File: src/rtl/iw_move_sequencer_if.sv
// iw_move_sequencer_if: instruction handshake and datapath control bundle for the move-wide sequencer
interface iw_move_sequencer_if #(parameter int DATA_WIDTH = 64);
  logic                  start;
  logic [31:0]           I;
  logic                  ready;
  logic                  busy;
  logic                  alu_en;
  logic                  alu_b_sel;
  logic [4:0]            alu_fs;
  logic [DATA_WIDTH-1:0] const_out;
  logic [4:0]            reg_sel_a;
  logic [4:0]            reg_wa;
  logic                  reg_write;
  logic                  done;
  logic                  illegal;
  modport master (output start, I, input ready, busy, alu_en, alu_b_sel, alu_fs, const_out, reg_sel_a, reg_wa, reg_write, done, illegal);
  modport slave (input start, I, output ready, busy, alu_en, alu_b_sel, alu_fs, const_out, reg_sel_a, reg_wa, reg_write, done, illegal);
endinterface

File: src/rtl/iw_move_sequencer.sv
// iw_move_sequencer: decodes MOVZ/MOVN/MOVK and sequences ALU, register file and constant path
module iw_move_sequencer #(
  parameter int         DATA_WIDTH = 64,
  parameter int         HW_SLOTS   = DATA_WIDTH / 16,
  parameter logic [4:0] FS_AND     = 5'b00000,
  parameter logic [4:0] FS_OR      = 5'b00100,
  parameter logic [4:0] FS_PASSB   = 5'b01100
) (
  input logic clock,
  input logic reset,
  iw_move_sequencer_if.slave bus
);
  localparam logic [8:0] OP_MOVZ = 9'h1A5;
  localparam logic [8:0] OP_MOVN = 9'h125;
  localparam logic [8:0] OP_MOVK = 9'h1E5;
  typedef enum logic [2:0] {IDLE, EXEC_Z, EXEC_N, MASK_K, MERGE_K, ERR} state_t;
  state_t state_q, state_d, dec_st;
  logic [22:0] instr_q, instr_d;
  logic [8:0] in_op;
  logic [1:0] in_hw;
  logic [4:0] rd;
  logic [5:0] shamt;
  logic [DATA_WIDTH-1:0] shifted, hw_mask;
  logic exec;
  assign in_op = bus.I[31:23];
  assign in_hw = bus.I[22:21];
  assign dec_st = int'(in_hw) >= HW_SLOTS ? ERR :
                  in_op == OP_MOVZ ? EXEC_Z :
                  in_op == OP_MOVN ? EXEC_N :
                  in_op == OP_MOVK ? MASK_K : ERR;
  always_comb begin
    state_d = state_q == IDLE ? (bus.start ? dec_st : IDLE) : state_q == MASK_K ? MERGE_K : IDLE;
    instr_d = (state_q == IDLE && bus.start) ? bus.I[22:0] : instr_q;
  end
  always_ff @(posedge clock or negedge reset)
    if (!reset) begin
      state_q <= IDLE;
      instr_q <= '0;
    end else begin
      state_q <= state_d;
      instr_q <= instr_d;
    end
  // Only the latched word feeds the outputs, so I/start never reach them combinationally
  assign rd      = instr_q[4:0];
  assign shamt   = {instr_q[22:21], 4'b0};
  assign shifted = {{(DATA_WIDTH-16){1'b0}}, instr_q[20:5]} << shamt;
  assign hw_mask = ~({{(DATA_WIDTH-16){1'b0}}, 16'hFFFF} << shamt);
  assign exec    = state_q inside {EXEC_Z, EXEC_N, MASK_K, MERGE_K};
  assign bus.ready     = state_q == IDLE;
  assign bus.busy      = state_q != IDLE;
  assign bus.alu_en    = exec;
  assign bus.alu_b_sel = exec;
  assign bus.alu_fs    = state_q == MASK_K ? FS_AND : state_q == MERGE_K ? FS_OR :
                         (state_q == EXEC_Z || state_q == EXEC_N) ? FS_PASSB : 5'd0;
  assign bus.const_out = state_q == EXEC_Z ? shifted : state_q == EXEC_N ? ~shifted :
                         state_q == MASK_K ? hw_mask : state_q == MERGE_K ? shifted : '0;
  assign bus.reg_sel_a = (state_q == MASK_K || state_q == MERGE_K) ? rd : 5'd0;
  assign bus.reg_wa    = exec ? rd : 5'd0;
  assign bus.reg_write = exec && rd != 5'd31;
  assign bus.done      = state_q inside {EXEC_Z, EXEC_N, MERGE_K};
  assign bus.illegal   = state_q == ERR;
endmodule

File: src/flat_wrapper.sv
// flat-port wrapper written by rule: the top's interface ports become plain ports
module iw_move_sequencer_flat 
#(
  parameter int         DATA_WIDTH = 64,
  parameter int         HW_SLOTS   = DATA_WIDTH / 16,
  parameter logic [4:0] FS_AND     = 5'b00000,
  parameter logic [4:0] FS_OR      = 5'b00100,
  parameter logic [4:0] FS_PASSB   = 5'b01100
)
  (clock, reset, bus_start, bus_I, bus_ready, bus_busy, bus_alu_en, bus_alu_b_sel, bus_alu_fs, bus_const_out, bus_reg_sel_a, bus_reg_wa, bus_reg_write, bus_done, bus_illegal);
  iw_move_sequencer_if #(.DATA_WIDTH(DATA_WIDTH)) bus_i ();
  input logic clock;
  input logic reset;
  input wire logic [$bits(bus_i.start)-1:0] bus_start;
  input wire logic [$bits(bus_i.I)-1:0] bus_I;
  output wire logic [$bits(bus_i.ready)-1:0] bus_ready;
  output wire logic [$bits(bus_i.busy)-1:0] bus_busy;
  output wire logic [$bits(bus_i.alu_en)-1:0] bus_alu_en;
  output wire logic [$bits(bus_i.alu_b_sel)-1:0] bus_alu_b_sel;
  output wire logic [$bits(bus_i.alu_fs)-1:0] bus_alu_fs;
  output wire logic [$bits(bus_i.const_out)-1:0] bus_const_out;
  output wire logic [$bits(bus_i.reg_sel_a)-1:0] bus_reg_sel_a;
  output wire logic [$bits(bus_i.reg_wa)-1:0] bus_reg_wa;
  output wire logic [$bits(bus_i.reg_write)-1:0] bus_reg_write;
  output wire logic [$bits(bus_i.done)-1:0] bus_done;
  output wire logic [$bits(bus_i.illegal)-1:0] bus_illegal;
  assign bus_i.start = bus_start;
  assign bus_i.I = bus_I;
  assign bus_ready = bus_i.ready;
  assign bus_busy = bus_i.busy;
  assign bus_alu_en = bus_i.alu_en;
  assign bus_alu_b_sel = bus_i.alu_b_sel;
  assign bus_alu_fs = bus_i.alu_fs;
  assign bus_const_out = bus_i.const_out;
  assign bus_reg_sel_a = bus_i.reg_sel_a;
  assign bus_reg_wa = bus_i.reg_wa;
  assign bus_reg_write = bus_i.reg_write;
  assign bus_done = bus_i.done;
  assign bus_illegal = bus_i.illegal;
  iw_move_sequencer #(.DATA_WIDTH(DATA_WIDTH), .HW_SLOTS(HW_SLOTS), .FS_AND(FS_AND), .FS_OR(FS_OR), .FS_PASSB(FS_PASSB)) u_core (.clock(clock), .reset(reset), .bus(bus_i));
endmodule
File: config.mk
export PLATFORM = ihp-sg13g2
export DESIGN_NAME = iw_move_sequencer_flat
export DESIGN_NICKNAME = d
export VERILOG_FILES = /design/src/rtl/iw_move_sequencer_if.sv /design/src/rtl/iw_move_sequencer.sv /design/src/flat_wrapper.sv
export SDC_FILE = /design/constraint.sdc
export NUM_CORES = 1
export LEC_CHECK = 0
export ABC_AREA = 1
export BUFFER_PORTS_ARGS = -buffer_cell sg13g2_buf_2
export CAP_MARGIN = 20
export CORE_MARGIN = 35
export CORE_UTILIZATION = 51
export CTS_CLUSTER_SIZE = 5
export DETAILED_ROUTE_END_ITERATION = 10
export PLACE_DENSITY = 0.83
export SETUP_SLACK_MARGIN = 0.4
export SLEW_MARGIN = 20
export SYNTH_ARGS = -nofsm -noshare
export SYNTH_HDL_FRONTEND = slang
export SYNTH_SLANG_ARGS = --single-unit
File: constraint.sdc
create_clock -name clock -period 1.4 [get_ports clock]
set_clock_uncertainty 0.2 [all_clocks]
set_input_delay 0.42 -clock clock [delete_from_list [all_inputs] [get_ports clock]]
set_output_delay 0.42 -clock clock [all_outputs]
set_load 0.01 [all_outputs]
==> results of run 1 <==
==> path summary, 6_finish.rpt <==
path / from / endpoint / slack (ps)
setup / recovery: u_core.instr_q[21] / bus_const_out[11] / -440
hold / removal: u_core.instr_q[5] / u_core.instr_q[5] / 170
setup reg to reg: u_core.state_q[0] / u_core.instr_q[11] / 10
hold reg to reg: u_core.instr_q[5] / u_core.instr_q[5] / 170
max in group asynchronous: reset / u_core.instr_q[10] / 460
min in group asynchronous: reset / u_core.instr_q[11] / 260
==> repair_timing <==
item	in CTS	in global routing
setup buffers	21	10
pin swaps	12	15
gates resized for setup	85	44
setup endpoints to repair	108	109
==> where the power goes <==
part           internal, mW  total [mW]  switching [mW]
clock network         0.137       0.312           0.175
registers              1.18        1.33           0.152
logic                 0.650        1.34           0.689
total                  1.97        2.99            1.02
==> cell usage after synthesis, drive strengths merged <==
| cell type | n | area [sq um] |
|---|---|---|
| nand2 | 158 | 1150 |
| o21ai | 80 | 726 |
| inv | 39 | 230 |
| nor2 | 31 | 240 |
| buf | 27 | 528 |
| dfrbpq | 26 | 1270 |
| a21oi | 13 | 140 |
| nand3 | 6 | 54.4 |
| nor3 | 3 | 34.5 |
| nor2b | 2 | 18.1 |
| nand2b | 1 | 9.07 |
| tielo | 1 | 7.26 |
==> final cells by class <==
type                    instances  area [sq um]
multi-input cells             294          2620
tie cells                       3          21.8
clock inverters                 2          10.9
flip-flops and latches         26          1280
repair buffers                217          2710
clock buffers                   5          72.6
inverters                      39           258
fillers                       268          1080
==> critical path, stage by stage, from the launching register on <==
cell	delay, ps
dfrbpq_1	230
buf_1	100
nor2_2	110
buf_8	110
buf_8	80
nand2_1	100
o21ai_1	170
buf_2	130
==> sequential cells by signal (all words and copies together), names as in the netlist <==
name / count
u_core.instr_q: 23
u_core.state_q: 3
==> metal layers <==
| metal | part of all wire [%] | global-route usage [%] | up-vias |
|---|---|---|---|
| Metal1 | - | - | 1627 |
| Metal2 | 47 | 20.7 | 1679 |
| Metal3 | 39 | 11.5 | 331 |
| Metal4 | 13 | 1.06 | 17 |
| Metal5 | 0.62 | 0 | - |
==> logic make-up after synthesis <==
kind of cell / Yosys count
AO/OA/AOI/OAI: 93
other: 1
AND/OR/NAND/NOR: 201
buffers and inverters: 66
flip-flops: 26
==> metrics, run 1 <==
Place WS=-160 ps; Final WS setup=-443 ps; GRT Util Overall=around 8%; failing checks=setup timing; final instance area=~7000 sq um; crit path max fanout=7; largest family of logic cells by synthesized area=simple AND/OR/NAND/NOR gates; Skew-Pair Late Insertion Delay=200 ps; Metal4 wire length=2560 um; Port Buffers=around 120; clock buffer depth=2; Final #Nets=roughly 620; fin cells=586; CTS sink cnt=26; pin count of the biggest net entering global routing=9; CP Launch Type=flip-flop; detailed-route DRC error count=0; Max transition margin=approximately nine tenths; Placer Congestion=~0.57; DR WL Metal3=approximately 7500 um; Hold Slack=about 170 ps; DP Area=between 5000 and 6000 sq um; yosys warns=1; num ports=~120; Post-CTS Hold Buffers=0; WP data arrival=~1200 ps; unrepaired setup endpoints after global routing=true; mux cell area share after synthesis=0%; via total after detailed routing=about 3.7k; critical path endpoint category=output port; commonest non-fill, non-tap cell in the layout=buf_2; n_diodes=0; Root Buffer=buf_4; share of cells above drive strength 1=between 40% and 50%; register area share after synthesis=28.9%; Hold Fails Final Rpt=0; Initial Util=about 55%; CTS tree=built; Final Setup Violations=82; GR Overflow Total=0; Clock Pin Slew Worst Setup and Hold Paths=approximately 60 ps; Yosys reg bits=26; chip width=approximately 160 um; H-tree Lvls=2; core area=a little over 8000 sq um; VDD IR max=5.91 mV; Final HPWL DP=12300 um; Simple-Gate Fraction of Synth Area=34.2%; Die H=~160 um; antenna violations before repair=0; TAP cells=0; Max Clock Freq=~540 MHz; Vias/cell=slightly above 6; Tcrit/Tclk final=132%; routed wire length=approximately 19000 um; outcome=finished with violations; total placed cells including tap cells=between 500 and 600; Post-Route Utilization=just under 90%; fin. max-slew vios=0; DRT Metal2 WL=between 8000 and 9000 um; post-route ant nets=0; Syn Inst Count=a little under 400; compound-cell area share of the yosys netlist=between 10% and 20%; Worst Hold Class=flip-flop to flip-flop; routed len/inst=32.7 um; max-fanout violation count=0; Setup CP Type=flip-flop to output port; post-synthesis xor/xnor area fraction=0%; Iteration-0 DRC Markers=roughly 410; Lkg Pwr=between 150 and 200 nW; first-pass GRT wire length=approximately 23000 um; setup TNS=-28310 ps; Critical Path RT=780 ps; row count=23; Worst-Margin Slew=between 200 and 250 ps; drt first pass iters=5; Mapped Avg Cell Area=roughly 11 sq um; number of global-route vias before repair=3121; post-layout min period=about 1800 ps; max-cap violations=0; Synth cell types=22; Final Total Pwr=roughly 3.0 mW; Num CTS Buffers=5; WHS Path Cells=2; Cell Area, Synth=about 4400 sq um; Pwr per Cell Area=approximately 430 nW/um^2; die area=26600 sq um; most frequent cells in the layout=buf_2 (126), nand2_1 (123), o21ai_1 (80); Area Growth Syn to Fin=58.1%; R2R depth=8
(Power assumes the default switching activity.)
==> inputs of run 2 (changes only) <==
--- a/config.mk
+++ b/config.mk
@@ -14,4 +14,5 @@
 export DETAILED_ROUTE_END_ITERATION = 10
 export PLACE_DENSITY = 0.83
+export REMOVE_ABC_BUFFERS = 1
 export SETUP_SLACK_MARGIN = 0.4
 export SLEW_MARGIN = 20
==> constraint.sdc (replaced) <==
create_clock -name clock -period 1.4 [get_ports clock]
set_clock_uncertainty 0.2 [all_clocks]
set_input_delay 0.07 -clock clock [delete_from_list [all_inputs] [get_ports clock]]
set_output_delay 0.07 -clock clock [all_outputs]
set_load 0.01 [all_outputs]
==> metrics, run 2 (same netlist as run 1, synthesis figures left out) <==
WP data arrival=1180 ps (was 1220 ps); Clk pwr share=10.7% (was 10.4%); share of cells above drive strength 1=43.2% (was 45.1%); GRT Util Overall=7.70% (was 8.03%); pin count of the biggest net entering global routing=9 (unchanged); Final WS setup=-50.8 ps (was -443 ps); clock buffer depth=2 (unchanged); Top Usage Layer GRT=Metal2 (unchanged); Iteration-0 DRC Markers=501 (was 413); detailed-route DRC error count=0 (unchanged); drt first pass iters=4 (was 5); number of global-route vias before repair=3117 (was 3121); Metal2 GRT Util=18.5% (was 20.7%); die area=26600 sq um (unchanged); n_diodes=0 (unchanged); Largest regs=u_core.instr_q (23), u_core.state_q (3) (unchanged); Place WS=121 ps (was -160 ps); reg-to-reg critical path endpoint=u_core.state_q[2] (was u_core.instr_q[11]); crit path max fanout=8 (was 7); Max transition margin=90.5% (was 91.9%); Max Clock Freq=689 MHz (was 542 MHz); Setup CP Type=flip-flop to output port (unchanged); Reg power frac=43.8% (was 44.7%); routed len/inst=32.2 um (was 32.7 um); most frequent cells in the layout=buf_2 (121), nand2_1 (115), o21ai_1 (80) (was buf_2 (126), nand2_1 (123), o21ai_1 (80)); Final Total Pwr=2.98 mW (was 2.99 mW); Die H=163 um (unchanged); VDD IR max=7.41 mV (was 5.91 mV); DRT Metal2 WL=9050 um (was 9000 um); DR WL Metal3=8050 um (was 7460 um); H-tree Lvls=2 (unchanged); num ports=121 (unchanged); Tcrit/Tclk final=104% (was 132%); setup TNS=-283 ps (was -28310 ps); chip width=163 um (unchanged); first-pass GRT wire length=22800 um (was 23400 um); Reg2Reg Setup Slack=150 ps (was 10 ps); TAP cells=0 (unchanged); Worst-Margin Slew=239 ps (was 204 ps); Metal4 wire length=2020 um (was 2560 um); fin cells=597 (was 586); max-cap violations=0 (unchanged); antenna violations before repair=0 (unchanged); outcome=finished with violations (unchanged); commonest non-fill, non-tap cell in the layout=buf_2 (unchanged); failing checks=hold timing, setup timing (was setup timing); P_int=1.99 mW (was 1.97 mW); max-fanout violation count=0 (unchanged); Gate power share=45.5% (was 44.9%); Final HPWL DP=11700 um (was 12300 um); Critical R2R Launch=u_core.state_q[0] (unchanged); GR Overflow Total=0 (unchanged); Skew-Pair Late Insertion Delay=200 ps (about the same); total placed cells including tap cells=525 (was 548); Root Buffer=buf_4 (unchanged); core area=8050 sq um (unchanged); Top reg by flops=u_core.instr_q (unchanged); Final #Nets=632 (was 621); Hold Slack=-23.2 ps (was 166 ps); Worst Hold Class=primary input to flip-flop (was flip-flop to flip-flop); Clock Pin Slew Worst Setup and Hold Paths=50 ps (was 60 ps); Critical Path Max Stage Delay=230 ps (about the same); Vias/cell=6.32 (was 6.24); Critical Path Source=u_core.instr_q[21] (unchanged); Area Growth Syn to Fin=64.5% (was 58.1%); grt Metal4 use=0.101% (was 1.06%); CTS sink cnt=26 (unchanged); Crit-path slowest cell=dfrbpq_2 (was dfrbpq_1); Lkg Pwr=144 nW (was 152 nW); unrepaired setup endpoints after global routing=true (unchanged); via total after detailed routing=3774 (was 3654); critical path endpoint category=output port (unchanged); CP endpoint=bus_const_out[20] (was bus_const_out[11]); Hold Fails Final Rpt=1 (was 0); routed wire length=19200 um (was 19100 um); row count=23 (unchanged); crit path cell chain=inv_2 > nor2_2 > buf_8 > nand2_1 > o21ai_1 > buf_2 (was buf_1 > nor2_2 > buf_8 > buf_8 > nand2_1 > o21ai_1 > buf_2); CTS tree=built (unchanged); fin. max-slew vios=0 (unchanged); Net Sw Frac=33.2% (was 34.0%); Port Buffers=117 (unchanged); Critical Path RT=1130 ps (was 780 ps); Initial Util=54.8% (unchanged); R2R depth=9 (was 8); post-route ant nets=0 (unchanged); Pwr per Cell Area=410 nW/um^2 (was 428 nW/um^2); CP Launch Type=flip-flop (unchanged); Num CTS Buffers=5 (unchanged); Placer Congestion=0.599 (was 0.572); post-layout min period=1450 ps (was 1840 ps); Sw Pwr=0.987 mW (was 1.02 mW); Post-CTS Hold Buffers=32 (was 0); DP Area=5320 sq um (was 5720 sq um); Largest register FFs=23 (unchanged); Metal3 global-route usage=12.8% (was 11.5%); final instance area=7260 sq um (was 6980 sq um); Final Setup Violations=22 (was 82)
## run 2: cell count changes in the layout (fill, tap and decap cells not counted), moves of 8 or more
cell	change
dlygate4sd3_1	+32
buf_1	-15
nand2_1	-8
nand2_2	+8
## run 2: per-stage QoR
| step | hold WS, ps | util [%] |
|---|---|---|
| 2_1_floorplan | -33.0 | - |
| 3_3_place_gp | 45.3 | 66.1 |
| 3_5_place_dp | 46.7 | 66.1 |
| 4_1_cts | -41.6 | 83.1 |
| 5_1_grt | -19.6 | 90.2 |
| 6_report | -23.2 | 90.2 |
## run 2: worst min path at each step
stage | to | start | cells after the start
2_1_floorplan | u_core.instr_q[0] | reset | 0
3_3_place_gp | u_core.instr_q[11] | bus_I[11] | 3
3_5_place_dp | u_core.instr_q[20] | bus_I[20] | 3
4_1_cts | u_core.state_q[1] | bus_I[24] | 6
5_1_grt | u_core.state_q[1] | bus_I[24] | 6
6_report | u_core.state_q[1] | bus_I[24] | 6
## run 2: repair_timing
action / in CTS / in global routing
resized for setup: 100 / 79
setup buffers: 20 / 13
hold endpoints to repair: 27 / 1
pin swaps: 17 / 20
setup endpoints to repair: 106 / 109
## run 2: per-layer routing
metal   vias to the layer above  part of all wire, %
Metal1                     1651                    -
Metal2                     1764                   47
Metal3                      345                   42
Metal4                       14                   11
Metal5                        -                 0.46
## run 2: final cells by class
cell class / count / area, sq um
fill: 228 / 791
timing repair buffer: 228 / 3010
sequential: 26 / 1280
clock buffer: 5 / 72.6
clock inverter: 2 / 10.9
multi-input combinational: 294 / 2610
inverter: 39 / 252
tie: 3 / 21.8
## run 2: power by group through the flow
stage	combinational (mW)	clock [mW]	sequential (mW)
after global routing	1.42	0.350	1.31
after detailed placement	0.783	0	1.29
after global placement	0.766	0	1.29
after CTS	1.12	0.311	1.28
final	1.35	0.319	1.30
after floorplan	0.414	0	1.27
## run 2: worst max-delay path, delay by kind of cell (launching register included)
kind	cells	cell delay [ps]
buffers and inverters	3	320
flip-flops	1	230
AND/OR/NAND/NOR	2	270
AO/OA/AOI/OAI	1	160
